`src/rtl/imem_loader.sv`:
```
// Byte-stream loader for instruction memory: 16-bit word-count header, then little-endian words.
// Holds the core in reset until the image lands; a start pulse re-arms from DONE/ERR.
module imem_loader #(
  parameter int ADDR_W = 8
) (
  input  logic              clk,
  input  logic              reset,
  input  logic              start,
  input  logic              in_valid,
  input  logic [7:0]        in_data,
  output logic              in_ready,
  output logic              wr_en,
  output logic [ADDR_W-1:0] wr_addr,
  output logic [31:0]       wr_data,
  output logic              cpu_reset,
  output logic              done,
  output logic              error
);

  localparam int MAX_WORDS = 2 ** ADDR_W;

  typedef enum logic [2:0] {HDR0, HDR1, DATA, DONE, ERR} state_t;

  state_t            state, state_nxt;
  logic [15:0]       count;
  logic [1:0]        byte_idx;
  logic [ADDR_W:0]   word_cnt;   // one extra bit so a full image never wraps
  logic [23:0]       lanes;
  logic              hs;
  logic [15:0]       hdr_n;
  logic              last_word;

  assign in_ready  = reset && (state == HDR0 || state == HDR1 || state == DATA);
  assign hs        = in_valid && in_ready;
  assign hdr_n     = {in_data, count[7:0]};
  assign last_word = ({{(16-ADDR_W){1'b0}}, word_cnt} == ({1'b0, count} - 17'd1));
  assign done      = (state == DONE);
  assign error     = (state == ERR);

  always_ff @(posedge clk) begin
    if (!reset) state <= HDR0;
    else        state <= state_nxt;
  end

  always_comb begin
    state_nxt = state;
    case (state)
      HDR0: if (hs) state_nxt = HDR1;
      HDR1: begin
        if (hs) begin
          if (hdr_n == 16'd0)                         state_nxt = DONE;
          else if ({1'b0, hdr_n} > 17'(MAX_WORDS))    state_nxt = ERR;
          else                                        state_nxt = DATA;
        end
      end
      DATA: if (hs && byte_idx == 2'd3 && last_word) state_nxt = DONE;
      DONE: if (start) state_nxt = HDR0;
      ERR:  if (start) state_nxt = HDR0;
      default: state_nxt = HDR0;
    endcase
  end

  always_ff @(posedge clk) begin
    if (!reset) begin
      count     <= '0;
      byte_idx  <= '0;
      word_cnt  <= '0;
      lanes     <= '0;
      wr_en     <= 1'b0;
      wr_addr   <= '0;
      wr_data   <= '0;
      cpu_reset <= 1'b1;
    end else begin
      wr_en <= 1'b0;
      case (state)
        HDR0: if (hs) count[7:0]  <= in_data;
        HDR1: if (hs) count[15:8] <= in_data;
        DATA: begin
          if (hs) begin
            byte_idx <= byte_idx + 2'd1;
            case (byte_idx)
              2'd0: lanes[7:0]   <= in_data;
              2'd1: lanes[15:8]  <= in_data;
              2'd2: lanes[23:16] <= in_data;
              default: begin
                wr_en    <= 1'b1;
                wr_data  <= {in_data, lanes};
                wr_addr  <= word_cnt[ADDR_W-1:0];
                word_cnt <= word_cnt + 1'b1;
              end
            endcase
          end
        end
        DONE, ERR: begin
          if (start) begin
            cpu_reset <= 1'b1;
            byte_idx  <= '0;
            word_cnt  <= '0;
            wr_addr   <= '0;
          end else if (state == DONE) begin
            // Released one cycle after DONE so the final write is already in memory.
            cpu_reset <= 1'b0;
          end
        end
        default: ;
      endcase
    end
  end

endmodule
```
`config.mk`:
```
export PLATFORM = ihp-sg13g2
export DESIGN_NAME = imem_loader
export DESIGN_NICKNAME = d
export VERILOG_FILES = /design/src/rtl/imem_loader.sv
export SDC_FILE = /design/constraint.sdc
export NUM_CORES = 1
export LEC_CHECK = 0
export BUFFER_PORTS_ARGS = -buffer_cell sg13g2_buf_2
export CORE_AREA = 18 18 168 126
export DETAILED_ROUTE_END_ITERATION = 7
export DIE_AREA = 0 0 186 144
export PLACE_DENSITY_LB_ADDON = 0.12
export SLEW_MARGIN = 30
export SYNTH_ARGS = -nofsm -noshare
export SYNTH_HDL_FRONTEND = slang
export SYNTH_SLANG_ARGS = --single-unit
```
`constraint.sdc`:
```
create_clock -name clk -period 3.1 [get_ports clk]
set_input_delay 0.465 -clock clk [delete_from_list [all_inputs] [get_ports clk]]
set_output_delay 0.465 -clock clk [all_outputs]
set_load 0.02 [all_outputs]
```
## Word-level counts from Yosys, hierarchy flattened

Cells that the tools add are included.

- Register bits: 96
- Latch bits: 0
- Bits in writable memories: 0
- Bits in read-only memories: 0
- Input bits: 12
- Output and inout port bits: 45
- Memories kept: 0

- $add $sub $neg: 3
- Multiply operators: 0
- Div/mod/pow operators: 0
- $lt $le $gt $ge: 1
- Equality and inequality tests: 14
- Shift operators: 0
- Muxes and demuxes: 21
- Bitwise gates (word level): 1
- Reductions and logical operators: 24

Operators by type and width:

| operator | count |
|---|---|
| two-way mux 9 bit | 3 |
| two-way mux 8 bit | 3 |
| two-way mux 3 bit | 6 |
| case mux 9 bit (2 select lines) | 1 |
| AND reduction 3 bit | 6 |
| == test 9 x 17 -> 1 bit | 1 |
| subtractor 16 x 1 -> 17 bit, second input constant | 1 |
| > comparator 16 x 9 -> 1 bit, second input constant | 1 |
| logical NOT 16 bit | 1 |
| case mux 8 bit (2 select lines) | 1 |
| case mux 3 bit (4 select lines) | 1 |
| adder 9 x 1 -> 9 bit, second input constant | 1 |
| inequality test 2 bit, second input constant | 4 |
| AND reduction 4 bit | 2 |
| == test 3 x 2 -> 1 bit, second input constant | 2 |
| AND reduction 2 bit | 3 |
| == test 2 bit, second input constant | 2 |
| logical AND 1 bit | 4 |
| two-way mux 2 bit | 2 |
| inequality test 2 x 1 -> 1 bit, second input constant | 2 |
| case mux 2 bit (2 select lines) | 1 |
| nonzero test 2 bit | 2 |
| == test 3 x 1 -> 1 bit, second input constant | 1 |
| == test 3 bit, second input constant | 1 |
| 9 further kinds | 12 |

## Depth between registers and ports, before layout

Gate-level depths: netlist (run 1).

- Depth after elaboration: 9
- Depth in mapped cells: 10
- Mapped depth without buffers: 8

## Worst setup path after synthesis (run 1)

No wires, ideal clock.

- Path type: input port to flip-flop
- Start point: in reset
- End point: reg state[0]
- Data arrival time: 1.333 ns
- Data required time: 2.976 ns
- Setup slack: 1.644 ns
- Stages: 6
- Cells stage by stage: buf_2 -> inv_1 -> nor3_1 -> nand3_1 -> or4_1 -> a21oi_1

- Longest elaborated chain between the ends: 6

Ends and longest elaborated chain:

| what | line | text |
|---|---|---|
| start, declared | 7 | `input logic reset,` |
| logical AND 1 bit (*) | 33 | `assign in_ready = reset && (state == HDR0 \|\| state == HDR1 \|\| state == DATA);` |
| net in_ready | 11 | `output logic in_ready,` |
| logical AND 1 bit (*) | 34 | `assign hs = in_valid && in_ready;` |
| logical AND 1 bit (2 in series) | 56 | `DATA: if (hs && byte_idx == 2'd3 && last_word) state_nxt = DONE;` |
| inequality test 2 x 1 -> 1 bit (no source line) | - |  |
| AND reduction 4 bit (no source line) (*) | - |  |
| end signal, assigned | 42 | `else state <= state_nxt;` |
| end, declared | 24 | `state_t state, state_nxt;` |

Mark *: on every way through the listed nets, which the timed path passes. The rest lies on a longest branch.
A chain may end at the register's enable or synchronous reset.

## Worst setup path in the final report (run 1)

- Start point: in reset
- End point: reg word_cnt[5]

- Longest elaborated chain between the ends: 4

Ends and longest elaborated chain:

| what | line | text |
|---|---|---|
| logical AND 1 bit | 33 |  |
| logical AND 1 bit | 34 |  |
| inequality test 2 bit (no source line) | - |  |
| AND reduction 4 bit (no source line) | - |  |
| end signal, assigned | 89 | `word_cnt <= word_cnt + 1'b1;` |
| end, declared | 27 | `logic [ADDR_W:0] word_cnt;` |

Several ways; a longest one is shown, not always the timed one.

==> flow_summary.rst, run 1 <==
.. list-table::
   :header-rows: 1

   * - Metric
     - Value
   * - Run status
     - finished with violations
   * - Violations in the final reports
     - fanout limit
   * - Vias in the first global route
     - 3,849
   * - Clock skew
     - 4.06 ps
   * - Number of cells on the worst hold path
     - 2
   * - Die Width
     - approximately 190 µm
   * - Number of instances in the synthesized netlist
     - 494
   * - Max-Cap Viols
     - 0
   * - Max_slew headroom
     - 0.838
   * - Critical Path Source Type
     - input port
   * - Max Fclk
     - ~530 MHz
   * - Via count
     - 3,648
   * - Diodes inserted
     - 0
   * - Post-Route Setup TNS
     - 0 ps
   * - Distinct cell type count of the synthesized netlist
     - 34
   * - Reg2reg path depth
     - 9
   * - Post CTS Setup Buffer Count
     - 0
   * - Data required time at the worst endpoint
     - ~3300 ps
   * - Detailed-route wire length
     - 15,400 µm
   * - Worst Max-Slew Pin Slew
     - approximately 400 ps
   * - Number of nets still failing antenna checks after routing
     - 0
   * - Global-route wire length before repair
     - roughly 25,000 µm
   * - Highest fanout seen on the critical path
     - 8
   * - Count of routing violations after the opening detailed-route iteration
     - 224
   * - Grt total ovfl
     - 0
   * - Max VDD drop
     - 10.4 mV
   * - Max-fanout violation count
     - 1
   * - Well tap count
     - 0
   * - Aggregate global-route resource usage
     - 0.0800
   * - Class of the tightest hold or removal check
     - reg -> reg
   * - Placed standard-cell area
     - 0.00955 mm²
   * - Core Rows
     - 28
   * - Path type of the worst setup path
     - in -> reg
   * - Post-DP HPWL
     - 11,700 µm
   * - Most instantiated flip-flop cell in the synthesis netlist
     - sg13g2_dfrbpq_1
   * - Total DRC errors in the routed layout
     - 0
   * - CTS root buffer
     - sg13g2_buf_8
   * - Length of the first detailed-routing pass in iterations
     - 4
   * - Capturing element type of the critical path
     - flop
   * - Synth-to-Final Area Change
     - 21.9%
   * - Data arrival time of the worst path
     - 2040 ps
   * - Crit share post-route
     - 0.603
   * - Synth Register Bits
     - 96
   * - Leakage
     - ~400 nW
   * - Clk slew on worst S/H paths
     - 30 ps
   * - Pwr dens
     - ~290 mW/mm²
   * - TritonCTS buffer count
     - 17
   * - Final std cell area, no fill
     - 0.0103 mm²
   * - Vertical die dimension
     - between 100 and 150 µm
   * - Top library cells by usage in the layout, fill and taps aside
     - sg13g2_dfrbpq_1, sg13g2_tiehi, sg13g2_nand2_1
   * - Number of antenna violations at the first check in global routing
     - 0
   * - Number of vias per cell after detailed routing
     - 5.54
   * - Clock tree from TritonCTS
     - done
   * - Part of the Yosys area used for sequential elements
     - 0.557
   * - Die area
     - 0.0268 mm²
   * - Number of I/O port buffers
     - 56
   * - Core region area
     - between 0.015 and 0.02 mm²
   * - Clock latency on the worst-skew pair
     - 290 ps
   * - Final setup violation count
     - 0
   * - Number of clock sinks
     - 96
   * - Synthesized cell area
     - 0.00845 mm²
   * - H-tree depth reported by CTS
     - 4
   * - Maximum number of pins on one net before global-route repair
     - 17
   * - Synthesized area per cell
     - 17.1 µm²
   * - Final slew viol count
     - 0
   * - Total of hold buffers inserted after clock tree synthesis
     - 0
   * - Initial cell density of the core
     - 0.533
   * - CTS max path bufs
     - 2
   * - Average wire per cell in the routed design
     - between 20 and 25 µm
   * - Share of post-route cells with drive strength above 1
     - 0.126
   * - Yosys warnings
     - 1
   * - Top Ports
     - 57
   * - Weighted congestion reported at the end of routability-driven placement
     - 0.522
   * - CTS resizes
     - 0
   * - NumNets Final
     - about 670
   * - RSZ-0062 raised after global routing
     - no
   * - Final min period
     - 1870 ps
   * - Hold Vio Cnt, Final
     - 0
path summary, 6_finish.rpt:
check	slack (ps)	from	endpoint
worst max-delay path	1230	reset	word_cnt[5]
worst min register to register	290	lanes[9]	wr_data[9]
worst min-delay path	290	lanes[9]	wr_data[9]
worst max register to register	1270	state[2]	word_cnt[5]
where the power goes:
| group | internal, mW | switching (mW) |
|---|---|---|
| sequential | 1.70 | 0.00782 |
| combinational | 0.0428 | 0.0838 |
| clock | 0.771 | 0.360 |
| total | 2.51 | 0.452 |
area by class of cell:
class	instances	area [µm²]
fill	801	5550
sequential	96	4700
multi-input combinational	346	3310
timing repair buffer	92	769
clock buffer	17	749
tie	96	697
inverter	11	72.6
worst max-delay path, cell delays in order:
cell and delay [ps]:
sg13g2_buf_2 90, sg13g2_nand3b_1 260, sg13g2_nor2_2 130, sg13g2_nand3_1 380, sg13g2_inv_8 70, sg13g2_buf_1 150
sg13g2_a21oi_2 120, sg13g2_nor3_1 180, sg13g2_xnor2_1 140, sg13g2_nor2_1 50
cell usage after synthesis, types with 8 or more instances:
master	count	area share
sg13g2_a21oi_1	78	0.084
sg13g2_and2_1	19	0.020
sg13g2_buf_1	26	0.022
sg13g2_buf_2	8	0.0086
sg13g2_dfrbpq_1	96	0.56
sg13g2_inv_1	10	0.0064
sg13g2_mux2_1	17	0.037
sg13g2_nand2_1	93	0.080
sg13g2_nand2b_1	40	0.043
sg13g2_nand3_1	11	0.012
sg13g2_nor2_1	18	0.015
sg13g2_nor3_1	11	0.012
sg13g2_o21ai_1	10	0.011
sg13g2_xnor2_1	13	0.022
state kept, by name (all words and copies together), names as in the netlist:
signal     count
count         16
cpu_reset      1
word_cnt       9
byte_idx       2
wr_data       32
lanes         24
state          3
wr_addr        8
wr_en          1
cell families after synthesis:
family	count (synthesis)	synth area share
AO/OA/AOI/OAI	95	0.104
buffers and inverters	51	0.0509
other	1	0.000859
XOR/XNOR	16	0.0275
multiplexers	17	0.0365
AND/OR/NAND/NOR	218	0.223
flip-flops	96	0.557
metal layers:
metal   global-route usage  wire length, µm  up-vias
Metal5                   0                0        -
Metal4                   0              379        0
Metal3               0.128             6680       61
Metal2               0.198             8300     1644
Metal1                   -                -     1943
metrics by stage:
stage | hold WS (ps) | setup WS (ps) | power, mW | util | instances
after global placement | 285 | 1090 | 1.84 | 0.602 | 641
final | 295 | 1230 | 2.96 | 0.650 | 658
after CTS | 293 | 1250 | 2.98 | 0.650 | 658
after global routing | 316 | 1130 | 3.05 | 0.650 | 658
after floorplan | 274 | 1640 | 1.81 | - | 589
after detailed placement | 288 | 943 | 1.84 | 0.602 | 641
Power figures use the tool's default switching activity.
==> inputs of run 2 (changes only) <==
--- a/config.mk
+++ b/config.mk
@@ -5,10 +5,11 @@
 export SDC_FILE = /design/constraint.sdc
 export NUM_CORES = 1
 export LEC_CHECK = 0
+export ABC_AREA = 1
 export BUFFER_PORTS_ARGS = -buffer_cell sg13g2_buf_2
-export CORE_AREA = 18 18 168 126
+export CORE_AREA = 18 18 167 126
 export DETAILED_ROUTE_END_ITERATION = 7
-export DIE_AREA = 0 0 186 144
+export DIE_AREA = 0 0 185 144
 export PLACE_DENSITY_LB_ADDON = 0.12
 export SLEW_MARGIN = 30
 export SYNTH_ARGS = -nofsm -noshare
==> constraint.sdc (replaced) <==
create_clock -name clk -period 1.59 [get_ports clk]
set_input_delay 0.2385 -clock clk [delete_from_list [all_inputs] [get_ports clk]]
set_output_delay 0.2385 -clock clk [all_outputs]
set_load 0.02 [all_outputs]
==> flow_summary.rst, run 2 <==
.. list-table::
   :header-rows: 1

   * - Metric
     - Value
   * - Clock tree from TritonCTS
     - done
   * - Max-Cap Viols
     - 0
   * - Count of routing violations after the opening detailed-route iteration
     - 181
   * - CTS root buffer
     - sg13g2_buf_8
   * - Diodes inserted
     - 0
   * - Share of the synthesized area in the top cell type
     - 0.590
   * - Reg-to-Reg Start
     - state[2]
   * - Path type of the worst setup path
     - reg -> reg
   * - Vertical die dimension
     - around 140 µm
   * - Leading cell type in the layout, fill and taps excluded
     - sg13g2_tiehi
   * - Worst hold path endpoint
     - count[15]
   * - Average wire per cell in the routed design
     - about 21 µm
   * - Reg2reg path depth
     - 14
   * - Reg-to-reg endpoint
     - state[0]
   * - Top Ports
     - 57
   * - Data required time at the worst endpoint
     - 1770 ps
   * - R2R setup slack
     - 130 ps
   * - Via count
     - approximately 3,800
   * - Leakage
     - 396 nW
   * - Number of I/O port buffers
     - 56
   * - Run status
     - finished with violations
   * - Total of hold buffers inserted after clock tree synthesis
     - 0
   * - Share of post-route cells with drive strength above 1
     - 0.143
   * - Global-route wire length before repair
     - 23,300 µm
   * - Weighted congestion reported at the end of routability-driven placement
     - ~0.48
   * - Worst Max-Slew Pin Slew
     - 370 ps
   * - Final setup slack of the worst path
     - 128 ps
   * - Synth Register Bits
     - 96
   * - Sum of internal, switching and leakage power
     - 6.39 mW
   * - H-tree depth reported by CTS
     - 4
   * - Hold Vio Cnt, Final
     - 0
   * - Internal Power
     - slightly above 5 mW
   * - Yosys warnings
     - 1
   * - NumNets Final
     - 718
   * - Clk slew on worst S/H paths
     - 30 ps
   * - Switching share of power
     - 0.188
   * - Synth-to-Final Area Change
     - 28.8%
   * - Number of vias per cell after detailed routing
     - between 5 and 6
   * - Initial cell density of the core
     - 0.508
   * - Post-Route Setup TNS
     - 0 ps
   * - Post-Place Cells
     - slightly below 700
   * - Synthesized area per cell
     - 16.0 µm²
   * - Crit share post-route
     - 0.919
   * - Synthesized cell area
     - 0.00797 mm²
   * - Core Rows
     - 28
   * - Capturing element type of the critical path
     - flop
   * - Fraction of power consumed by the clock network
     - 0.344
   * - TritonCTS buffer count
     - 17
   * - Die Width
     - 185 µm
   * - Most instantiated flip-flop cell in the synthesis netlist
     - sg13g2_dfrbpq_1
   * - Class of the tightest hold or removal check
     - in -> reg
   * - CTS max path bufs
     - 2
   * - Dominant cell by count in the synthesized netlist
     - sg13g2_dfrbpq_1
   * - Largest registers
     - wr_data (32), lanes (24), count (16)
   * - Final setup violation count
     - 0
   * - Max_slew headroom
     - 0.852
   * - Maximum number of pins on one net before global-route repair
     - 17
   * - Violations in the final reports
     - fanout limit
   * - Count of fill cells added during filler insertion
     - 785
   * - Final slew viol count
     - 0
   * - Most area-consuming cells after synthesis
     - sg13g2_dfrbpq_1, sg13g2_a21oi_1, sg13g2_o21ai_1, sg13g2_nand2_1, sg13g2_inv_1
   * - Most frequent cells after synthesis
     - sg13g2_dfrbpq_1, sg13g2_a21oi_1, sg13g2_o21ai_1, sg13g2_inv_1, sg13g2_nand2_1
   * - Biggest area consumer among synthesized cells
     - sg13g2_dfrbpq_1
   * - Total DRC errors in the routed layout
     - 0
   * - Max Fclk
     - 684 MHz
   * - Number of cells on the worst hold path
     - 3
   * - Die area
     - 0.0266 mm²
   * - Final min period
     - 1460 ps
   * - Well tap count
     - 0
   * - Number of nets still failing antenna checks after routing
     - 0
   * - Grt total ovfl
     - 0
   * - Post-DP HPWL
     - 11,300 µm
   * - Flip-flop count of the largest register, all copies and words added
     - 32
   * - Number of antenna violations at the first check in global routing
     - 0
   * - Hold Worst Slack
     - 168 ps
   * - Top library cells by usage in the layout, fill and taps aside
     - sg13g2_tiehi, sg13g2_dfrbpq_1, sg13g2_a21oi_1
   * - Detailed-route wire length
     - 14,700 µm
   * - Max-fanout violation count
     - 1
   * - Max VDD drop
     - around 8.7 mV
   * - Highest fanout seen on the critical path
     - 5
   * - Core region area
     - 0.0157 mm²
   * - Net switching power figure
     - between 1 and 1.5 mW
   * - Vias in the first global route
     - between 3,000 and 4,000
   * - Critical Path Source Type
     - flop
   * - Pre-CTS WS
     - -44.6 ps
   * - Number of instances in the synthesized netlist
     - approximately 500
   * - Length of the first detailed-routing pass in iterations
     - 4
   * - Fin cells
     - 704
   * - Part of the Yosys area used for sequential elements
     - 0.590
   * - Comb pwr share
     - 0.109
   * - Distinct cell type count of the synthesized netlist
     - 22
   * - Data arrival time of the worst path
     - roughly 1600 ps
   * - Clock skew
     - 7.14 ps
   * - Pwr dens
     - 623 mW/mm²
   * - Number of clock sinks
     - 96
   * - Clock latency on the worst-skew pair
     - 300 ps
   * - Aggregate global-route resource usage
     - 0.0755
   * - Largest reg by FF count
     - wr_data
   * - Share of total power in sequential cells
     - 0.546
   * - Hold wc startpoint
     - in_data[7]
## run 2: cell type report
cell class              instances  area, µm²  share of cell area
clock buffers                  17        749              0.0730
repair buffers                116        969              0.0944
flip-flops and latches         96       4710               0.459
tie cells                      96        697              0.0679
multi-input cells             307       2750               0.268
inverters                      72        394              0.0384
## run 2: what timing repair did
item | in CTS | in global routing
setup buffers | 0 | 8
gates resized for setup | 0 | 18
endpoints found under the setup margin | 0 | 8
## run 2: logic make-up after synthesis
logic type | share of synthesized area
DFF | 0.590
AOI/OAI and AO/OA | 0.191
buffers and inverters | 0.0695
and+or+nand+nor | 0.137
xor gates and xnor gates | 0.0109
other | 0.000911
## run 2: worst max-delay path by stage
stage / start / to / slack (ps) / cells after the start
after floorplan: reset / word_cnt[7] / 110 / 14
after global placement: reset / state[2] / -10 / 15
after detailed placement: reset / state[0] / -40 / 16
after CTS: state[2] / state[0] / 40 / 14
after global routing: state[2] / word_cnt[7] / -30 / 13
final: state[2] / state[0] / 130 / 14
## run 2: stage by stage
step,area (µm²),util
floorplan,8660,-
global placement,9400,0.599
detailed placement,9400,0.599
CTS,10100,0.647
global route,10300,0.654
finish,10300,0.654
## run 2: per-layer routing
metal / vias to the layer above / share of wire / GRT usage / routed length (µm)
Metal1: 2045 / - / - / -
Metal5: - / 0 / 0 / 0
Metal3: 44 / 0.47 / 0.133 / 6940
Metal2: 1669 / 0.52 / 0.172 / 7610
Metal4: 0 / 0.0088 / 0 / 129
## run 2: power by group through the flow
stage               Clock [mW]  Combinational, mW  Sequential, mW
floorplan                    0              0.452            3.50
global placement             0              0.643            3.51
detailed placement           0              0.659            3.51
CTS                       2.23              0.663            3.48
global route              2.33              0.786            3.50
finish                    2.20              0.700            3.49
## run 2: critical path: stages (launching register included)
cell	delay, ps
sg13g2_dfrbpq_2	210
sg13g2_nor2_2	70
sg13g2_nand3_1	130
sg13g2_buf_2	130
sg13g2_nor2_2	70
sg13g2_nand3_1	100
sg13g2_nor2_2	70
sg13g2_nand3_1	70
sg13g2_nor2_1	60
sg13g2_nand3_1	150
sg13g2_nand2_2	70
sg13g2_nand2_1	70
sg13g2_nand2_1	50
sg13g2_nand2_1	40
sg13g2_nor2b_1	50
==> inputs of run 3 (changes only) <==
--- a/config.mk
+++ b/config.mk
@@ -10,6 +10,7 @@
 export CORE_AREA = 18 18 167 126
 export DETAILED_ROUTE_END_ITERATION = 7
 export DIE_AREA = 0 0 185 144
+export MAX_ROUTING_LAYER = Metal4
 export PLACE_DENSITY_LB_ADDON = 0.12
 export SLEW_MARGIN = 30
 export SYNTH_ARGS = -nofsm -noshare
==> flow_summary.rst, run 3 (synthesis gave the netlist of run 2 again) <==
.. list-table::
   :header-rows: 1

   * - Metric
     - Value
   * - Run status
     - finished with violations
   * - Violations in the final reports
     - fanout limit
   * - Number of vias per cell after detailed routing
     - about 5.3
   * - Max-Cap Viols
     - 0
   * - H-tree depth reported by CTS
     - 4
   * - Switching share of power
     - 0.187
   * - Via count
     - 3,746
   * - Maximum number of pins on one net before global-route repair
     - 17
   * - Class of the tightest hold or removal check
     - in -> reg
   * - Average wire per cell in the routed design
     - 20.7 µm
   * - Net switching power figure
     - 1.20 mW
   * - Hold Vio Cnt, Final
     - 0
   * - CTS max path bufs
     - 2
   * - Max-fanout violation count
     - 1
   * - Clock tree from TritonCTS
     - done
   * - CTS root buffer
     - sg13g2_buf_8
   * - Clock latency on the worst-skew pair
     - 300 ps
   * - Pwr dens
     - 623 mW/mm²
   * - Final min period
     - around 1500 ps
   * - Clock skew
     - 8.61 ps
   * - Length of the first detailed-routing pass in iterations
     - 4
   * - Global-route wire length before repair
     - 23,300 µm
   * - Share of total power in sequential cells
     - 0.546
   * - Die area
     - 0.0266 mm²
   * - Max VDD drop
     - 8.67 mV
   * - Crit share post-route
     - 0.921
   * - Capturing element type of the critical path
     - flop
   * - Comb pwr share
     - 0.109
   * - Number of clock sinks
     - 96
   * - Final slew viol count
     - 0
   * - Clk slew on worst S/H paths
     - 30 ps
   * - Final setup violation count
     - 0
   * - TritonCTS buffer count
     - 17
   * - Internal Power
     - 5.19 mW
   * - Diodes inserted
     - 0
   * - Final setup slack of the worst path
     - 125 ps
   * - Data arrival time of the worst path
     - 1650 ps
   * - Max_slew headroom
     - 0.864
   * - Weighted congestion reported at the end of routability-driven placement
     - approximately 0.59
   * - Initial cell density of the core
     - 0.508
   * - Number of I/O port buffers
     - 56
   * - Worst Max-Slew Pin Slew
     - around 340 ps
   * - Core Rows
     - 28
   * - Post-DP HPWL
     - 11,300 µm
   * - Well tap count
     - 0
   * - Highest fanout seen on the critical path
     - 5
   * - Grt total ovfl
     - 0
   * - Fraction of power consumed by the clock network
     - 0.344
   * - Top Ports
     - 57
   * - Number of antenna violations at the first check in global routing
     - 0
   * - Leakage
     - between 300 and 400 nW
   * - Post-Route Setup TNS
     - 0 ps
   * - Data required time at the worst endpoint
     - 1770 ps
   * - Leading cell type in the layout, fill and taps excluded
     - sg13g2_tiehi
   * - Largest registers
     - wr_data (32), lanes (24), count (16)
   * - Core region area
     - around 0.016 mm²
   * - Aggregate global-route resource usage
     - 0.104
   * - Pre-CTS WS
     - -44.6 ps
   * - Detailed-route wire length
     - ~15,000 µm
   * - Share of post-route cells with drive strength above 1
     - 0.143
   * - Count of routing violations after the opening detailed-route iteration
     - 170
   * - NumNets Final
     - about 720
   * - Flip-flop count of the largest register, all copies and words added
     - 32
   * - Top library cells by usage in the layout, fill and taps aside
     - sg13g2_tiehi, sg13g2_dfrbpq_1, sg13g2_a21oi_1
   * - Number of nets still failing antenna checks after routing
     - 0
   * - Hold Worst Slack
     - 168 ps
   * - Largest reg by FF count
     - wr_data
   * - Max Fclk
     - 683 MHz
   * - Path type of the worst setup path
     - reg -> reg
   * - Total DRC errors in the routed layout
     - 0
   * - Synth-to-Final Area Change
     - 28.8%
   * - Vertical die dimension
     - 144 µm
   * - Die Width
     - 185 µm
   * - Vias in the first global route
     - 3,913
   * - Critical Path Source Type
     - flop
run 3: cell counts in the layout (fill, tap and decap cells not counted):
Identical to the previous run, type by type.
run 3: repair_timing:
item | in CTS | in global routing
setup buffers | 0 | 8
resized for setup | 0 | 18
endpoints found under the setup margin | 0 | 8
hold buffers | 0 | 0
run 3: final timing paths:
path / from / endpoint / slack [ps] / depth (start not counted)
hold / removal: in_data[7] / count[15] / 170 / 3
hold reg to reg: wr_data[9] / wr_data[9] / 280 / 2
setup / recovery: state[2] / state[0] / 120 / 14
setup reg to reg: state[2] / state[0] / 120 / 14
run 3: power groups by stage:
stage	clock, mW	sequential (mW)	combinational, mW
detailed placement	0	3.51	0.659
finish	2.20	3.49	0.699
floorplan	0	3.50	0.452
CTS	2.23	3.48	0.663
global placement	0	3.51	0.643
global route	2.33	3.50	0.786
run 3: metal layers:
metal	up-vias	track usage	wire, µm
Metal1	2046	-	-
Metal3	38	0.134	6950
Metal4	0	0	121
Metal2	1662	0.171	7530
Metal5	-	-	0
run 3: through the flow:
stage / util / total power [mW] / instance area, µm² / std cells
CTS: 0.647 / 6.38 / 10100 / 696
detailed placement: 0.599 / 4.17 / 9400 / 679
global route: 0.654 / 6.62 / 10300 / 704
floorplan: - / 3.95 / 8660 / 593
global placement: 0.599 / 4.15 / 9400 / 679
finish: 0.654 / 6.39 / 10300 / 704
run 3: critical path: stages, from the launching register on:
cell             delay, ps
sg13g2_dfrbpq_2        210
sg13g2_nor2_2           70
sg13g2_nand3_1         130
sg13g2_buf_2           130
sg13g2_nor2_2           70
sg13g2_nand3_1         100
sg13g2_nor2_2           70
sg13g2_nand3_1          70
sg13g2_nor2_1           60
sg13g2_nand3_1         160
sg13g2_nand2_2          70
sg13g2_nand2_1          70
sg13g2_nand2_1          50
sg13g2_nand2_1          40
sg13g2_nor2b_1          50
run 3: final cells by class:
type	instances	area [µm²]
fill	785	5430
sequential	96	4710
multi-input combinational	307	2750
timing repair buffer	116	969
clock buffer	17	749
tie	96	697
inverter	72	394
